<file path="config.mk">
export PLATFORM = asap7
export DESIGN_NAME = iccm_controller_flat
export DESIGN_NICKNAME = d
export VERILOG_FILES = /design/src/rtl/iccm_controller_if.sv /design/src/rtl/iccm_controller.sv /design/src/flat_wrapper.sv
export SDC_FILE = /design/constraint.sdc
export NUM_CORES = 1
export LEC_CHECK = 0
export ABC_AREA = 1
export ABC_CLOCK_PERIOD_IN_PS = 210
export BUFFER_PORTS_ARGS = -buffer_cell BUFx2_ASAP7_75t_R
export CAP_MARGIN = 20
export CELL_PAD_IN_SITES_DETAIL_PLACEMENT = 2
export CELL_PAD_IN_SITES_GLOBAL_PLACEMENT = 2
export CORE_MARGIN = 1.5
export CORE_UTILIZATION = 30
export CORNER = TC
export DETAILED_ROUTE_END_ITERATION = 8
export PLACE_DENSITY_LB_ADDON = 0.1
export SLEW_MARGIN = 20
export SYNTH_ARGS = -nofsm -noshare
export SYNTH_HDL_FRONTEND = slang
export SYNTH_SLANG_ARGS = --single-unit
</file>
<file path="constraint.sdc">
# times in ps, capacitances in fF
create_clock -name clk -period 210 [get_ports clk]
set_input_delay 63 -clock clk [delete_from_list [all_inputs] [get_ports clk]]
set_output_delay 63 -clock clk [all_outputs]
set_load 1 [all_outputs]
</file>
<file path="src/rtl/iccm_controller_if.sv">
// Bus between the fetch/loader requester, the ICCM controller and the SRAM macro.
// The controller uses the slave view; the requester/SRAM side uses the master view.
interface iccm_controller_if #(
  parameter int ADDR_WIDTH = 11,
  parameter int DATA_WIDTH = 32
);
  logic                  cntlr_rd;
  logic [ADDR_WIDTH-1:0] cntlr_raddr;
  logic [DATA_WIDTH-1:0] cntlr_rd_data;
  logic                  cntlr_rd_valid;
  logic                  cntlr_wr;
  logic [ADDR_WIDTH-1:0] cntlr_waddr;
  logic [DATA_WIDTH-1:0] cntlr_wr_data;
  logic                  mem_rd;
  logic [ADDR_WIDTH-1:0] mem_rd_addr;
  logic [DATA_WIDTH-1:0] mem_rd_data;
  logic                  mem_wr;
  logic [ADDR_WIDTH-1:0] mem_wr_addr;
  logic [DATA_WIDTH-1:0] mem_wr_data;

  modport slave (
    input  cntlr_rd, cntlr_raddr, cntlr_wr, cntlr_waddr, cntlr_wr_data, mem_rd_data,
    output cntlr_rd_data, cntlr_rd_valid, mem_rd, mem_rd_addr, mem_wr, mem_wr_addr, mem_wr_data
  );

  modport master (
    output cntlr_rd, cntlr_raddr, cntlr_wr, cntlr_waddr, cntlr_wr_data, mem_rd_data,
    input  cntlr_rd_data, cntlr_rd_valid, mem_rd, mem_rd_addr, mem_wr, mem_wr_addr, mem_wr_data
  );
endinterface

</file>
<file path="src/rtl/iccm_controller.sv">
// Pipelined ICCM access controller: one-stage write path, two-stage read path.
// Optional macro ICCM_RAW_BYPASS_EN forwards same-edge write data to a colliding read.
module iccm_controller #(
  parameter int ADDR_WIDTH = 11,
  parameter int DATA_WIDTH = 32
) (
  input logic              clk,
  input logic              rst_n,
  iccm_controller_if.slave bus
);

  logic                  mem_rd_q, mem_rd_d;
  logic [ADDR_WIDTH-1:0] mem_rd_addr_q, mem_rd_addr_d;
  logic                  mem_wr_q, mem_wr_d;
  logic [ADDR_WIDTH-1:0] mem_wr_addr_q, mem_wr_addr_d;
  logic [DATA_WIDTH-1:0] mem_wr_data_q, mem_wr_data_d;
  logic [DATA_WIDTH-1:0] rd_data_q, rd_data_d;
  logic                  rd_valid_q, rd_valid_d;

`ifdef ICCM_RAW_BYPASS_EN
  logic raw_hit_q, raw_hit_d;
`endif

  always_comb begin
    mem_rd_d      = bus.cntlr_rd;
    mem_rd_addr_d = mem_rd_addr_q;
    mem_wr_d      = bus.cntlr_wr;
    mem_wr_addr_d = mem_wr_addr_q;
    mem_wr_data_d = mem_wr_data_q;
    rd_valid_d    = mem_rd_q;
    rd_data_d     = rd_data_q;
    if (bus.cntlr_rd) mem_rd_addr_d = bus.cntlr_raddr;
    if (bus.cntlr_wr) begin
      mem_wr_addr_d = bus.cntlr_waddr;
      mem_wr_data_d = bus.cntlr_wr_data;
    end
`ifdef ICCM_RAW_BYPASS_EN
    raw_hit_d = bus.cntlr_rd && bus.cntlr_wr && (bus.cntlr_raddr == bus.cntlr_waddr);
    // On a hit the registered write data is the forwarded value; the SRAM has not committed it yet.
    if (mem_rd_q) rd_data_d = raw_hit_q ? mem_wr_data_q : bus.mem_rd_data;
`else
    if (mem_rd_q) rd_data_d = bus.mem_rd_data;
`endif
  end

  always_ff @(posedge clk) begin
    if (!rst_n) begin
      mem_rd_q      <= 1'b0;
      mem_rd_addr_q <= '0;
      mem_wr_q      <= 1'b0;
      mem_wr_addr_q <= '0;
      mem_wr_data_q <= '0;
      rd_data_q     <= '0;
      rd_valid_q    <= 1'b0;
`ifdef ICCM_RAW_BYPASS_EN
      raw_hit_q     <= 1'b0;
`endif
    end else begin
      mem_rd_q      <= mem_rd_d;
      mem_rd_addr_q <= mem_rd_addr_d;
      mem_wr_q      <= mem_wr_d;
      mem_wr_addr_q <= mem_wr_addr_d;
      mem_wr_data_q <= mem_wr_data_d;
      rd_data_q     <= rd_data_d;
      rd_valid_q    <= rd_valid_d;
`ifdef ICCM_RAW_BYPASS_EN
      raw_hit_q     <= raw_hit_d;
`endif
    end
  end

  assign bus.mem_rd         = mem_rd_q;
  assign bus.mem_rd_addr    = mem_rd_addr_q;
  assign bus.mem_wr         = mem_wr_q;
  assign bus.mem_wr_addr    = mem_wr_addr_q;
  assign bus.mem_wr_data    = mem_wr_data_q;
  assign bus.cntlr_rd_data  = rd_data_q;
  assign bus.cntlr_rd_valid = rd_valid_q;

endmodule

</file>
<file path="src/flat_wrapper.sv">
// flat-port wrapper written by rule: the top's interface ports become plain ports
module iccm_controller_flat 
#(
  parameter int ADDR_WIDTH = 11,
  parameter int DATA_WIDTH = 32
)
  (clk, rst_n, bus_cntlr_rd, bus_cntlr_raddr, bus_cntlr_wr, bus_cntlr_waddr, bus_cntlr_wr_data, bus_mem_rd_data, bus_cntlr_rd_data, bus_cntlr_rd_valid, bus_mem_rd, bus_mem_rd_addr, bus_mem_wr, bus_mem_wr_addr, bus_mem_wr_data);
  iccm_controller_if #(.ADDR_WIDTH(ADDR_WIDTH), .DATA_WIDTH(DATA_WIDTH)) bus_i ();
  input logic clk;
  input logic rst_n;
  input wire logic [$bits(bus_i.cntlr_rd)-1:0] bus_cntlr_rd;
  input wire logic [$bits(bus_i.cntlr_raddr)-1:0] bus_cntlr_raddr;
  input wire logic [$bits(bus_i.cntlr_wr)-1:0] bus_cntlr_wr;
  input wire logic [$bits(bus_i.cntlr_waddr)-1:0] bus_cntlr_waddr;
  input wire logic [$bits(bus_i.cntlr_wr_data)-1:0] bus_cntlr_wr_data;
  input wire logic [$bits(bus_i.mem_rd_data)-1:0] bus_mem_rd_data;
  output wire logic [$bits(bus_i.cntlr_rd_data)-1:0] bus_cntlr_rd_data;
  output wire logic [$bits(bus_i.cntlr_rd_valid)-1:0] bus_cntlr_rd_valid;
  output wire logic [$bits(bus_i.mem_rd)-1:0] bus_mem_rd;
  output wire logic [$bits(bus_i.mem_rd_addr)-1:0] bus_mem_rd_addr;
  output wire logic [$bits(bus_i.mem_wr)-1:0] bus_mem_wr;
  output wire logic [$bits(bus_i.mem_wr_addr)-1:0] bus_mem_wr_addr;
  output wire logic [$bits(bus_i.mem_wr_data)-1:0] bus_mem_wr_data;
  assign bus_i.cntlr_rd = bus_cntlr_rd;
  assign bus_i.cntlr_raddr = bus_cntlr_raddr;
  assign bus_i.cntlr_wr = bus_cntlr_wr;
  assign bus_i.cntlr_waddr = bus_cntlr_waddr;
  assign bus_i.cntlr_wr_data = bus_cntlr_wr_data;
  assign bus_i.mem_rd_data = bus_mem_rd_data;
  assign bus_cntlr_rd_data = bus_i.cntlr_rd_data;
  assign bus_cntlr_rd_valid = bus_i.cntlr_rd_valid;
  assign bus_mem_rd = bus_i.mem_rd;
  assign bus_mem_rd_addr = bus_i.mem_rd_addr;
  assign bus_mem_wr = bus_i.mem_wr;
  assign bus_mem_wr_addr = bus_i.mem_wr_addr;
  assign bus_mem_wr_data = bus_i.mem_wr_data;
  iccm_controller #(.ADDR_WIDTH(ADDR_WIDTH), .DATA_WIDTH(DATA_WIDTH)) u_core (.clk(clk), .rst_n(rst_n), .bus(bus_i));
endmodule
</file>
<file path="asap7_excerpts/config.mk">
# Excerpt of asap7/config.mk
# The design's config.mk overrides what is set with ?=.
export DONT_USE_CELLS          = *x1p*_ASAP7* *xp*_ASAP7*
export DONT_USE_CELLS          += SDF* ICG*
export IO_PLACER_H             ?= M4
export IO_PLACER_V             ?= M5
export PLACE_DENSITY ?= 0.60
export MIN_ROUTING_LAYER       ?= M2
export MIN_CLK_ROUTING_LAYER   ?= M4
export MAX_ROUTING_LAYER       ?= M7
</file>
<file path="asap7_excerpts/tech.lef">
# Excerpt of asap7/lef/asap7_tech_1x_201209.lef
LAYER M1
  TYPE ROUTING ;
  DIRECTION VERTICAL ;
  PITCH 0.036 ;
  WIDTH 0.018 ;
END M1
LAYER M2
  TYPE ROUTING ;
  DIRECTION HORIZONTAL ;
  WIDTH 0.018 ;
  PITCH 0.045 0.036 ;
END M2
LAYER M3
  TYPE ROUTING ;
  DIRECTION VERTICAL ;
  PITCH 0.036 ;
  WIDTH 0.018 ;
END M3
LAYER M4
  TYPE ROUTING ;
  DIRECTION HORIZONTAL ;
  PITCH 0.048 ;
  WIDTH 0.024 ;
END M4
LAYER M5
  TYPE ROUTING ;
  DIRECTION VERTICAL ;
  PITCH 0.048 ;
  WIDTH 0.024 ;
END M5
LAYER M6
  TYPE ROUTING ;
  DIRECTION HORIZONTAL ;
  PITCH 0.064 ;
  WIDTH 0.032 ;
END M6
LAYER M7
  TYPE ROUTING ;
  DIRECTION VERTICAL ;
  PITCH 0.064 ;
  WIDTH 0.032 ;
  TYPE ROUTING ;
  DIRECTION VERTICAL ;
END M7
# Excerpt of asap7/lef/asap7sc7p5t_28_R_1x_220121a.lef
SITE asap7sc7p5t
  CLASS CORE ;
  SIZE 0.054 BY 0.270 ;
END asap7sc7p5t
</file>
<file path="asap7_excerpts/setRC.tcl">
# Excerpt of asap7/setRC.tcl
# kohm/um and fF/um, for estimates until the routed wires are extracted.
set_layer_rc -layer M2 -resistance 4.62311E-02 -capacitance 1.84542E-01
set_layer_rc -layer M3 -resistance 3.63251E-02 -capacitance 1.53955E-01
set_layer_rc -layer M4 -resistance 2.03083E-02 -capacitance 1.89434E-01
set_layer_rc -layer M5 -resistance 1.93005E-02 -capacitance 1.71593E-01
set_layer_rc -layer M6 -resistance 1.18619E-02 -capacitance 1.76146E-01
set_layer_rc -layer M7 -resistance 1.25311E-02 -capacitance 1.47030E-01
set_wire_rc -signal -resistance 3.23151E-02 -capacitance 1.73323E-01
set_wire_rc -clock -resistance 5.13971E-02 -capacitance 1.44549E-01
</file>
<file path="asap7_excerpts/cells.lib">
/* Parts of the Liberty data used for synthesis and timing (excerpt, values as in the source). It
   holds, for a selection of cell families, the type with the most total area after synthesis of the
   first run. It also covers part of the worst setup path after layout of the first run. Delay
   tables are given for some arcs of that path. The other tables are samples, cut to their first
   index points. Units and nominal conditions, the same in each file, are given once. Everything
   else is left out. */
/* asap7/lib/NLDM/asap7sc7p5t_INVBUF_RVT_TT_nldm_220122.lib.gz */
library (asap7sc7p5t_INVBUF_RVT_TT_nldm_211120) {
  delay_model : table_lookup;
  capacitive_load_unit (1,ff);
  leakage_power_unit : "1pW";
  time_unit : "1ps";
  voltage_unit : "1V";
  nom_temperature : 25;
  nom_voltage : 0.7;
  operating_conditions (PVT_0P7V_25C) {
    process : 1;
    temperature : 25;
    voltage : 0.7;
  }
  lu_table_template (delay_template_7x7_x1) {
    variable_1 : input_net_transition;
    variable_2 : total_output_net_capacitance;
  }
  cell (BUFx3_ASAP7_75t_R) {
    area : 0.08748;
    pin (Y) {
      direction : output;
      function : "A";
      max_capacitance : 92.16;
      timing () {
        related_pin : "A";
        timing_sense : positive_unate;
        timing_type : combinational;
        cell_rise (delay_template_7x7_x1) {
          index_1 ("5, 10, 20, 40, 80, 160, 320");
          index_2 ("1.44, 2.88, 5.76, 11.52, 23.04, 46.08, 92.16");
          values ( \
            "15.3359, 17.743, 21.9643, 29.8402, 45.2127, 75.7325, 136.685", \
            "17.108, 19.5031, 23.7218, 31.6066, 46.9681, 77.5072, 138.462", \
            "20.3993, 22.7706, 26.961, 34.7612, 50.1283, 80.6707, 141.619", \
            "25.6271, 28.069, 32.3295, 40.228, 55.5787, 85.9752, 146.954", \
            "32.6833, 35.2581, 39.5581, 47.4627, 62.842, 93.3083, 154.336", \
            "41.9449, 44.8229, 49.3642, 57.2867, 72.6131, 103.187, 164.469", \
            "53.6869, 56.99, 62.0785, 70.2437, 85.4655, 115.86, 176.886" \
          );
        }
      }
    }
    pin (A) {
      direction : input;
      capacitance : 0.62959;
      rise_capacitance : 0.62959;
      fall_capacitance : 0.629566;
    }
  }
  cell (INVx1_ASAP7_75t_R) {
    area : 0.04374;
    leakage_power () {
      value : 51.1588;
    }
    pin (Y) {
      direction : output;
      function : "!A";
      max_capacitance : 46.08;
    }
    pin (A) {
      direction : input;
      capacitance : 0.619928;
      rise_capacitance : 0.619928;
      fall_capacitance : 0.619647;
    }
  }
  cell (INVx2_ASAP7_75t_R) {
    area : 0.05832;
    pin (Y) {
      direction : output;
      function : "!A";
      max_capacitance : 92.16;
      timing () {
        related_pin : "A";
        timing_sense : negative_unate;
        timing_type : combinational;
        cell_rise (delay_template_7x7_x1) {
          index_1 ("5, 10, 20, 40, 80, 160, 320");
          index_2 ("1.44, 2.88, 5.76, 11.52, 23.04, 46.08, 92.16");
          values ( \
            "6.49347, 9.41474, 15.2047, 26.5584, 49.3146, 94.8683, 185.85", \
            "8.27935, 11.1874, 16.9408, 28.3718, 51.0889, 96.5722, 187.521", \
            "11.0707, 14.8192, 20.7805, 32.1129, 54.7735, 100.292, 191.147", \
            "14.8689, 20.0835, 27.8112, 39.6002, 62.1793, 107.58, 198.812", \
            "20.0249, 27.2426, 38.1003, 53.869, 77.4781, 122.866, 213.88", \
            "27.0267, 36.9854, 52.263, 74.0819, 105.708, 153.744, 243.782", \
            "36.7686, 50.5268, 71.2707, 101.886, 145.512, 209.626, 305.512" \
          );
        }
      }
    }
    pin (A) {
      direction : input;
      capacitance : 1.19281;
      rise_capacitance : 1.19281;
      fall_capacitance : 1.19161;
    }
  }
}
/* asap7/lib/NLDM/asap7sc7p5t_OA_RVT_TT_nldm_211120.lib.gz */
library (asap7sc7p5t_OA_RVT_TT_nldm_211120) {
  cell (OAI21x1_ASAP7_75t_R) {
    area : 0.11664;
    leakage_power () {
      value : 140.085;
    }
    pin (Y) {
      direction : output;
      function : "(!A1 * !A2) + (!B)";
      max_capacitance : 46.08;
    }
    pin (A1) {
      direction : input;
      capacitance : 1.1124;
      rise_capacitance : 1.1124;
      fall_capacitance : 1.09705;
    }
    pin (A2) {
      direction : input;
      capacitance : 0.952497;
      rise_capacitance : 0.952497;
      fall_capacitance : 0.952422;
    }
    pin (B) {
      direction : input;
      capacitance : 1.25069;
      rise_capacitance : 1.24855;
      fall_capacitance : 1.25069;
    }
  }
}
/* asap7/lib/NLDM/asap7sc7p5t_SEQ_RVT_TT_nldm_220123.lib */
library (asap7sc7p5t_SEQ_RVT_TT_nldm_220123) {
  power_lut_template (passive_power_template_7x1) {
    variable_1 : input_transition_time;
  }
  cell (DFFHQNx1_ASAP7_75t_R) {
    area : 0.2916;
    leakage_power () {
      value : 229.737;
    }
    pin (QN) {
      direction : output;
      function : "IQN";
      max_capacitance : 46.08;
    }
    pin (CLK) {
      direction : input;
      capacitance : 0.474736;
      rise_capacitance : 0.474467;
      fall_capacitance : 0.474736;
      internal_power () {
        when : "(!D * !QN)";
        fall_power (passive_power_template_7x1) {
          index_1 ("5, 10, 20");
          values ( \
            "0.573837, 0.570405, 0.564506" \
          );
        }
      }
    }
    pin (D) {
      direction : input;
      capacitance : 0.558822;
      rise_capacitance : 0.558822;
      fall_capacitance : 0.555706;
    }
    ff (IQN,IQNN) {
      clocked_on : "CLK";
      next_state : "!D";
    }
  }
}
/* asap7/lib/NLDM/asap7sc7p5t_SIMPLE_RVT_TT_nldm_211120.lib.gz */
library (asap7sc7p5t_SIMPLE_RVT_TT_nldm_211120) {
  power_lut_template (power_template_7x7_x1) {
    variable_1 : input_transition_time;
    variable_2 : total_output_net_capacitance;
  }
  cell (NOR2x1_ASAP7_75t_R) {
    area : 0.08748;
    leakage_power () {
      value : 82.0628;
    }
    pin (Y) {
      direction : output;
      function : "(!A * !B)";
      max_capacitance : 46.08;
      internal_power () {
        related_pin : "B";
        rise_power (power_template_7x7_x1) {
          index_1 ("5, 10");
          index_2 ("0.72, 1.44, 2.88");
          values ( \
            "0.228081, 0.232551, 0.235763", \
            "0.22085, 0.227728, 0.229636" \
          );
        }
      }
    }
    pin (A) {
      direction : input;
      capacitance : 1.00136;
      rise_capacitance : 0.963743;
      fall_capacitance : 1.00136;
    }
    pin (B) {
      direction : input;
      capacitance : 1.01718;
      rise_capacitance : 1.01718;
      fall_capacitance : 1.01471;
    }
  }
}
</file>
==> Cells and area after synthesis of the first run, for the excerpt's cell types <==
{ "synth_cells_by_type": {"columns": ["lib_cell", "count", "total_area_um2"], "rows": [
  ["DFFHQNx1", 89, 25.952],
  ["NOR2x1", 130, 11.372],
  ["OAI21x1", 86, 10.031],
  ["INVx1", 90, 3.937],
  ["BUFx3", 16, 1.400],
  ["types not in the excerpt (7)", 58, 6.386],
  ["total", 469, 59.078]
]} }

==> Slew, load and delay along the final worst setup path of the first run <==
Extracted parasitics: loads include the wires, and delays are computed at the effective capacitance, not at the whole load.
{ "layout_path_start": {"path_type": "register to output", "launch_clock_arrival_ps": 63.9} }
{ "layout_arcs": {"columns": ["lib_cell", "pins", "edges", "input_wire_delay_ps", "input_transition_ps", "fanout", "output_load_fF", "cell_delay_ps", "t_out_ps"], "rows": [
  ["DFFHQNx2", "CLK -> QN", "rise -> fall", 0.0, 27.0, 2, 1.95, 66.1, 130.0],
  ["INVx2", "A -> Y", "fall -> rise", 0.1, 25.9, 2, 1.78, 13.1, 143.2],
  ["BUFx3", "A -> Y", "rise -> rise", 0.2, 14.8, 1, 1.26, 18.4, 161.8]
]} }
{ "layout_capture": {"arrival_ps": 162.0, "t_required_ps": 147.0, "slack_ps": -15.0} }

==> results_dict.tcl, run 1 <==
set metrics [dict create \
    die-width_um 17.0 \
    grt_use_total 0.0678 \
    hold_slack_ps 15.2 \
    syn_avg_cell_area_sq_um 0.126 \
    place_ws_ps 9.70 \
    startpoint_type "flip-flop" \
    ys_seq_area_frac 0.439 \
    syn_area_sq_um 59.1 \
    utilization 0.445 \
    crit_chain "INVx2, BUFx3" \
    critPathMaxStageDelay_ps 66 \
    dr.pass1.iters 2 \
    path_class "reg -> out" \
    vias 4573 \
    synth_nets 559 \
    min_from "bus_mem_rd_data[6]" \
    instances_no_fill 847 \
    coreArea_sq_um 193 \
    clkPwrFrac 0.264 \
    clock_path_buffers 2 \
    synth_comb_area_leader "simple AND/OR/NAND/NOR gates" \
    clock_skew_ps 3.86 \
    routed_via_density 5.40 \
    die_area_sq_um 290 \
    die_h_um 17.0 \
    htree_levels 3 \
    synth.ff_latch_count 89 \
    p_seq_frac 0.474 \
    finalHoldViolCount 0 \
    dp_cells 740 \
    grt_pass1_wl_um 2450 \
    r2r-start "u_core.bus.mem_rd" \
    nets 830 \
    p_int_w 0.000830 \
    synth-compound-area-share 0.170 \
    cp_num_buf_inv 2 \
    finalWorstSetupSlack_ps -15.0 \
    mostFrequentLayoutCells "BUFx3, NOR2x1, BUFx2" \
    tns_ps -392 \
    cts-buffers-inserted 9 \
    power_density_mw_per_mm2 13500 \
    rsz0062_at_grt "yes" \
    synthXorXnorAreaFrac 0 \
    area.growth.synth_to_final_pct 44.9 \
    first_global_vias 4943 \
    swShare 0.280 \
    cts.hold.buffers_added 0 \
    ir_drop_mv 3.46 \
    final_common_cell "BUFx3" \
    diodes 0 \
    grt_max_degree 57 \
    initial_utilization 0.307 \
    ioPinCount 179 \
    synth_simple_gate_area_share 0.269 \
    cp_max_fo 2 \
    power_leakage_nw 76.5 \
    holdCritPathClass "in -> reg" \
    fp-row-count 51 \
    regArea_sq_um 26.0 \
    yosysUniqueCellTypes 12 \
    cp-end-kind "primary output" \
    cts_tree "done" \
    ant_nets 0 \
    postSynthCellCount 469 \
    route.detailed.drc 0 \
    root_buffer "BUFx4" \
    drt_wl_total_um 1620 \
    multiInputGateArea_sq_um 26.1 \
    synth_adder_area_share 0 \
    yosysWarnings 1 \
    place_hpwl_um 1220 \
    worstPathRequired_ps 147 \
    max_freq_mhz 4440 \
    cts_num_sinks 89 \
    finalCritPeriodShare 1.07 \
    timing.final.crit_period_ps 225 \
    worst_pin_slew_ps 75.2 \
    cp_top_family "flip-flops" \
    drv_cap 0 \
    drt_iter0_drc 16 \
    p_comb_frac 0.262 \
    clock_latency_ps 64 \
    crit_path_top_delay_cell "DFFHQNx2" \
    violations "setup timing" \
    drive_above_1_share 0.482 \
    relSlewSlack 0.765 \
    finalSetupViolCount 87 \
    arrival_ps 162 \
    clk_pin_slew_ps 28 \
    gp_congestion 0.524 \
    p_switching_w 0.000323 \
    port_buffers 178 \
    status "finished, violations left" \
    wl_per_cell_um 1.91 \
    fill_cells 1338 \
    crit_start "u_core.bus.mem_rd" \
    final_max_slew_viol_count 0 \
    overflow 0 \
]
-- cell usage after synthesis (all sizes together) --
library cell | count | area (sq um)
NOR2 | 140 | 12.8
INV | 91 | 4.02
DFFHQN | 89 | 26.0
OAI21 | 86 | 10.0
AND2 | 35 | 3.06
BUF | 28 | 3.18
-- metal layers --
layer / wire length [um] / track usage
M2: 618 / 0.133
M3: 704 / 0.129
M4: 159 / 0.0356
M5: 133 / 0.0370
M6: 0 / 0
M7: 0 / 0
-- tightest hold or removal path, delay by kind of cell --
kind | cells | cell delay (ps)
AND/OR/NAND/NOR | 1 | 8
buffers and inverters | 1 | 16
AO/OA/AOI/OAI | 1 | 11
-- power groups by stage --
stage               combinational [W]  sequential [W]  clock (W)
floorplan                    0.000156        0.000564          0
global placement             0.000239        0.000566          0
detailed placement           0.000241        0.000566          0
CTS                          0.000287        0.000546   0.000314
global route                 0.000321        0.000548   0.000327
finish                       0.000302        0.000546   0.000304
-- cell families after synthesis --
| logic type | after synthesis |
|---|---|
| AO/OA/AOI/OAI | 86 |
| buffers and inverters | 119 |
| flip-flops | 89 |
| AND/OR/NAND/NOR | 175 |
-- final timing paths --
check,endpoint,slack (ps),depth (start not counted)
setup / recovery,bus_mem_rd,-15,2
hold / removal,u_core.bus.cntlr_rd_data[6],15,3
setup reg to reg,u_core.bus.cntlr_rd_data[18],8,4
hold reg to reg,u_core.bus.mem_wr_data[2],66,3
-- repair_timing --
| item | CTS | global route |
|---|---|---|
| gates resized for setup | 93 | 7 |
| pin swaps | 0 | 2 |
| setup buffers | 58 | 34 |
| setup endpoints to repair | 89 | 93 |
-- registers in the layout, indices dropped and copies added (netlist names) --
name and count:
u_core.bus.cntlr_rd_data 32, u_core.bus.mem_wr_data 32, u_core.bus.mem_rd_addr 11, u_core.bus.mem_wr_addr 11, u_core.bus.cntlr_rd_valid 1, u_core.bus.mem_rd 1, u_core.bus.mem_wr 1
-- through the flow --
stage,instance area (sq um),total power (W)
after floorplan,59.1,0.000720
after global placement,74.4,0.000804
after detailed placement,74.4,0.000807
after CTS,82.5,0.00115
after global routing,85.6,0.00120
final,85.6,0.00115
-- cell type report --
| cell class | count | share of cell area |
|---|---|---|
| Timing Repair Buffer | 288 | 0.289 |
| Clock inverter | 1 | 0.000851 |
| Multi-Input combinational cell | 261 | 0.305 |
| Clock buffer | 15 | 0.0189 |
| Sequential cell | 89 | 0.303 |
| Inverter | 91 | 0.0484 |
| Tap cell | 102 | 0.0347 |
Note: power is estimated with default switching activity, not from simulation.
==> run 2: changes to the inputs <==
ABC_AREA = unset   (was 1)
CORE_UTILIZATION = 29   (was 30)
==> results_dict.tcl, run 2 <==
set metrics [dict create \
    p_switching_w 0.000265 \
    dp_cells 692 \
    finalWorstSetupSlack_ps -13.0 \
    yosysWarnings 1 \
    cp_top_family "flip-flops" \
    root_buffer "BUFx4" \
    utilization 0.412 \
    syn_avg_cell_area_sq_um 0.122 \
    p_int_w 0.000827 \
    synth_largest_area_cell "DFFHQNx1" \
    crit_chain "INVx3, BUFx3" \
    crit_path_top_delay_cell "DFFHQNx1" \
    final_max_slew_viol_count 0 \
    postSynthCellCount 435 \
    synth_nets 525 \
    clkPwrFrac 0.300 \
    place_area_sq_um 67.2 \
    worstPathRequired_ps 147 \
    startpoint_type "flip-flop" \
    port_buffers 178 \
    ys.flop_type "DFFHQNx1" \
    grt_use_total 0.0651 \
    status "finished, violations left" \
    netlist_top_cells_count "INVx1, DFFHQNx1, OA211x2" \
    clk_pin_slew_ps 25 \
    vias 4263 \
    violations "setup timing" \
    htree_levels 3 \
    mostFrequentLayoutCells "INVx1, BUFx3, BUFx2" \
    initial_utilization 0.298 \
    relSlewSlack 0.695 \
    finalSetupViolCount 87 \
    worst_pin_slew_ps 97.6 \
    multiInputGateArea_sq_um 17.9 \
    final_common_cell "INVx1" \
    nets 732 \
    route.detailed.drc 0 \
    ioPinCount 179 \
    syn_area_sq_um 53.2 \
    power_leakage_nw 68.9 \
    overflow 0 \
    gp_congestion 0.528 \
    yosys.cell_count.top_type "INVx1" \
    finalHoldViolCount 0 \
    rsz0062_at_grt "yes" \
    regArea_sq_um 26.0 \
    wl_per_cell_um 2.00 \
    cts_tree "done" \
    drv_cap 0 \
    ant_nets 0 \
    dr.pass1.iters 4 \
    ir_drop_mv 3.29 \
    crit_start "u_core.bus.mem_rd" \
    arrival_ps 160 \
    die_h_um 16.5 \
    power_density_mw_per_mm2 14800 \
    p_seq_frac 0.497 \
    min_from "bus_mem_rd_data[28]" \
    grt_pass1_wl_um 2270 \
    cp_num_buf_inv 2 \
    diodes 0 \
    final_area_sq_um 73.6 \
    synth_top_area_share 0.488 \
    ys_seq_area_frac 0.488 \
    place_hpwl_um 1100 \
    clock_skew_ps 3.15 \
    timing.final.crit_period_ps 223 \
    die_area_sq_um 274 \
    cp-end-kind "primary output" \
    drive_above_1_share 0.560 \
    grt_max_degree 58 \
    cts-buffers-inserted 9 \
    synthTopCellsByArea "DFFHQNx1, OA211x2, INVx1, NAND2x1, OR2x2" \
    area.growth.synth_to_final_pct 38.5 \
    clock_latency_ps 63 \
    cp_max_fo 3 \
    path_class "reg -> out" \
    first_global_vias 4403 \
    p_comb_frac 0.203 \
    coreArea_sq_um 179 \
    hold_slack_ps 38.5 \
    max_freq_mhz 4480 \
    r2r-start "u_core.bus.mem_rd" \
    die-width_um 16.5 \
    yosysUniqueCellTypes 14 \
    routed_via_density 5.72 \
    synth.ff_latch_count 89 \
    drt_wl_total_um 1490 \
    synthArstFlopShare 0 \
    holdCritPathClass "in -> reg" \
    clock_path_buffers 2 \
    drt_iter0_drc 89 \
    fp-row-count 49 \
    critPathMaxStageDelay_ps 63 \
    fill_cells 1170 \
    finalCritPeriodShare 1.06 \
    swShare 0.243 \
    instances_no_fill 745 \
    cts_num_sinks 89 \
]
==> run 2: cell types whose count changed after synthesis, sizes merged <==
| cell | before | now |
|---|---|---|
| OA211 | 0 | 85 |
| OAI21 | 86 | 0 |
| NOR2 | 140 | 0 |
| OR2 | 0 | 31 |
| BUF | 28 | 27 |
| OA21 | 0 | 1 |
| INV | 91 | 143 |
| NAND2 | 0 | 54 |
| AND2 | 35 | 5 |
==> run 2: power groups by stage <==
stage | clock network, W | logic [W] | registers (W)
floorplan | 0 | 0.000118 | 0.000562
global placement | 0 | 0.000188 | 0.000563
detailed placement | 0 | 0.000191 | 0.000563
CTS | 0.000339 | 0.000217 | 0.000543
global route | 0.000352 | 0.000235 | 0.000544
finish | 0.000328 | 0.000222 | 0.000542
==> run 2: logic make-up (layout without fill, tap and decap cells) <==
logic type / Yosys count / in the layout / share of synthesized area
simple gates: 90 / 90 / 0.149
flops: 89 / 89 / 0.488
buf+inv: 170 / 382 / 0.174
compound gates: 86 / 86 / 0.188
==> run 2: layout make-up <==
type	count	share of cell area
clock buffers	16	0.0259
well taps	98	0.0388
flip-flops and latches	89	0.352
multi-input cells	176	0.244
repair buffers	223	0.254
inverters	143	0.0853
==> run 2: per-layer routing <==
metal	routed length [um]	track usage	vias to the layer above
M2	537	0.121	2169
M6	0	0	0
M4	163	0.0411	131
M1	-	-	1723
M5	138	0.0416	0
M3	652	0.120	240
M7	0	0	-
==> run 2: final timing paths <==
path | to | slack (ps) | cells after the start
worst max register to register | u_core.bus.cntlr_rd_data[29] | 19 | 4
worst min-delay path | u_core.bus.cntlr_rd_data[28] | 38 | 3
worst min register to register | u_core.bus.cntlr_rd_data[0] | 76 | 2
worst max-delay path | bus_mem_rd | -13 | 2
==> run 2: what timing repair did <==
item | 4_1_cts | 5_1_grt
hold buffers | 0 | 0
endpoints found under the setup margin | 89 | 89
pin swaps | 0 | 0
gates resized for setup | 89 | 0
setup buffers | 21 | 16
==> run 2: metrics by stage <==
| stage | setup WS [ps] | setup TNS [ps] | power [W] |
|---|---|---|---|
| finish | -13.0 | -265 | 0.00109 |
| global route | -23.7 | -1171 | 0.00113 |
| CTS | -17.6 | -635 | 0.00110 |
| detailed placement | 15.1 | 0 | 0.000754 |
| global placement | 18.7 | 0 | 0.000751 |
| floorplan | 25.9 | 0 | 0.000680 |
==> run 2: worst reg2reg max path, stage delays in order (launching register included) <==
cell	delay (ps)
DFFHQNx1	63
BUFx3	27
BUFx6f	24
OR2x4	39
OA211x2	37
==> run 3: changes to the inputs <==
ABC_CLOCK_PERIOD_IN_PS = 240   (was 210)
clock period = 240 ps   (was 210 ps; I/O delays follow)
==> results_dict.tcl, run 3 (synthesis gave the netlist of run 2 again) <==
set metrics [dict create \
    clk_pin_slew_ps 25 \
    finalHoldViolCount 0 \
    grt_use_total 0.0627 \
    nets 693 \
    reg2reg_depth 4 \
    fp-row-count 49 \
    finalCritPeriodShare 0.959 \
    overflow 0 \
    cp-end-kind "primary output" \
    ant_nets 0 \
    cts_num_sinks 89 \
    route.detailed.drc 0 \
    clock_latency_ps 64 \
    dr.pass1.iters 2 \
    die_h_um 16.5 \
    diodes 0 \
    grt_max_degree 90 \
    power_leakage_nw 59.0 \
    relSlewSlack 0.705 \
    arrival_ps 158 \
    tns_ps 0 \
    timing.final.crit_period_ps 230 \
    cts_tree "done" \
    die-width_um 16.5 \
    holdCritPathClass "in -> reg" \
    drive_above_1_share 0.531 \
    final_max_slew_viol_count 0 \
    worstPathRequired_ps 168 \
    vias 4045 \
    finalSetupViolCount 0 \
    final_common_cell "BUFx2" \
    ioPinCount 179 \
    clock_path_buffers 2 \
    htree_levels 3 \
    place_ws_ps 32.1 \
    coreArea_sq_um 179 \
    drv_cap 0 \
    hold_slack_ps 46.2 \
    power_density_mw_per_mm2 13400 \
    cts-buffers-inserted 9 \
    startpoint_type "flip-flop" \
    place_hpwl_um 1060 \
    die_area_sq_um 274 \
    drt_iter0_drc 93 \
    routed_via_density 5.73 \
    rsz0062_at_grt "no" \
    wl_per_cell_um 1.99 \
    initial_utilization 0.298 \
    worst_pin_slew_ps 94.3 \
    first_global_vias 4129 \
    gp_congestion 0.540 \
    root_buffer "BUFx4" \
    grt_pass1_wl_um 2170 \
    status "finished clean" \
    mostFrequentLayoutCells "BUFx2, INVx1, DFFHQNx1" \
    ir_drop_mv 3.15 \
    port_buffers 178 \
    min_path_cells 3 \
    finalWorstSetupSlack_ps 9.84 \
    drt_wl_total_um 1410 \
    path_class "reg -> out" \
    cp_max_fo 2 \
    area.growth.synth_to_final_pct 29.1 \
    p_total_w 0.000919 \
    cts.hold.buffers_added 0 \
    max_freq_mhz 4340 \
    clock_skew_ps 2.83 \
]
==> run 3: cell count changes in the layout (fill, tap and decap cells not counted) <==
| cell | before | now |
|---|---|---|
| BUFx10 | 4 | 3 |
| BUFx2 | 91 | 178 |
| BUFx3 | 127 | 4 |
| BUFx4f | 2 | 4 |
| BUFx6f | 6 | 2 |
==> run 3: report_power, final <==
| part | internal (W) | switching, W |
|---|---|---|
| Combinational | 0.0000882 | 0.0000742 |
| Sequential | 0.000466 | 0.00000805 |
| Clock | 0.000137 | 0.000146 |
| Total | 0.000691 | 0.000228 |
==> run 3: cell type report <==
class | count | area [sq um]
Clock buffer | 16 | 1.87
Fill cell | 1175 | 110
Inverter | 143 | 6.28
Multi-Input combinational cell | 176 | 17.9
Sequential cell | 89 | 26.0
Tap cell | 98 | 2.86
Timing Repair Buffer | 184 | 13.7
==> run 3: worst paths after layout <==
path,to,startpoint,slack [ps]
worst max-delay path,bus_mem_rd,u_core.bus.mem_rd,10
worst min-delay path,u_core.bus.cntlr_rd_data[28],bus_mem_rd_data[28],46
worst max register to register,u_core.bus.cntlr_rd_data[4],u_core.bus.mem_rd,43
worst min register to register,u_core.bus.mem_wr_data[11],u_core.bus.mem_wr_data[11],75
==> run 3: per-stage QoR <==
| stage | utilization | instances | cell area [sq um] |
|---|---|---|---|
| 2_1_floorplan | - | 435 | 53.2 |
| 3_3_place_gp | 0.373 | 689 | 66.7 |
| 3_5_place_dp | 0.373 | 689 | 66.7 |
| 4_1_cts | 0.384 | 706 | 68.6 |
| 5_1_grt | 0.384 | 706 | 68.7 |
| 6_report | 0.384 | 706 | 68.7 |
==> run 3: critical path, stage by stage (launching register included) <==
cell and delay, ps:
DFFHQNx1 63, INVx3 13, BUFx3 18
==> run 3: per-layer routing <==
layer  vias to the layer above  routed length [um]  track usage
M5                           4                 164       0.0492
M7                           -                   0            0
M3                         233                 569        0.109
M2                        2030                 518        0.119
M6                           0                   0            0
M1                        1645                   -            -
M4                         133                 156       0.0357
==> run 3: what timing repair did <==
| item | in CTS | in global routing |
|---|---|---|
| resized for setup | 0 | 1 |
| setup endpoints to repair | 1 | 1 |
| setup buffers | 1 | 0 |
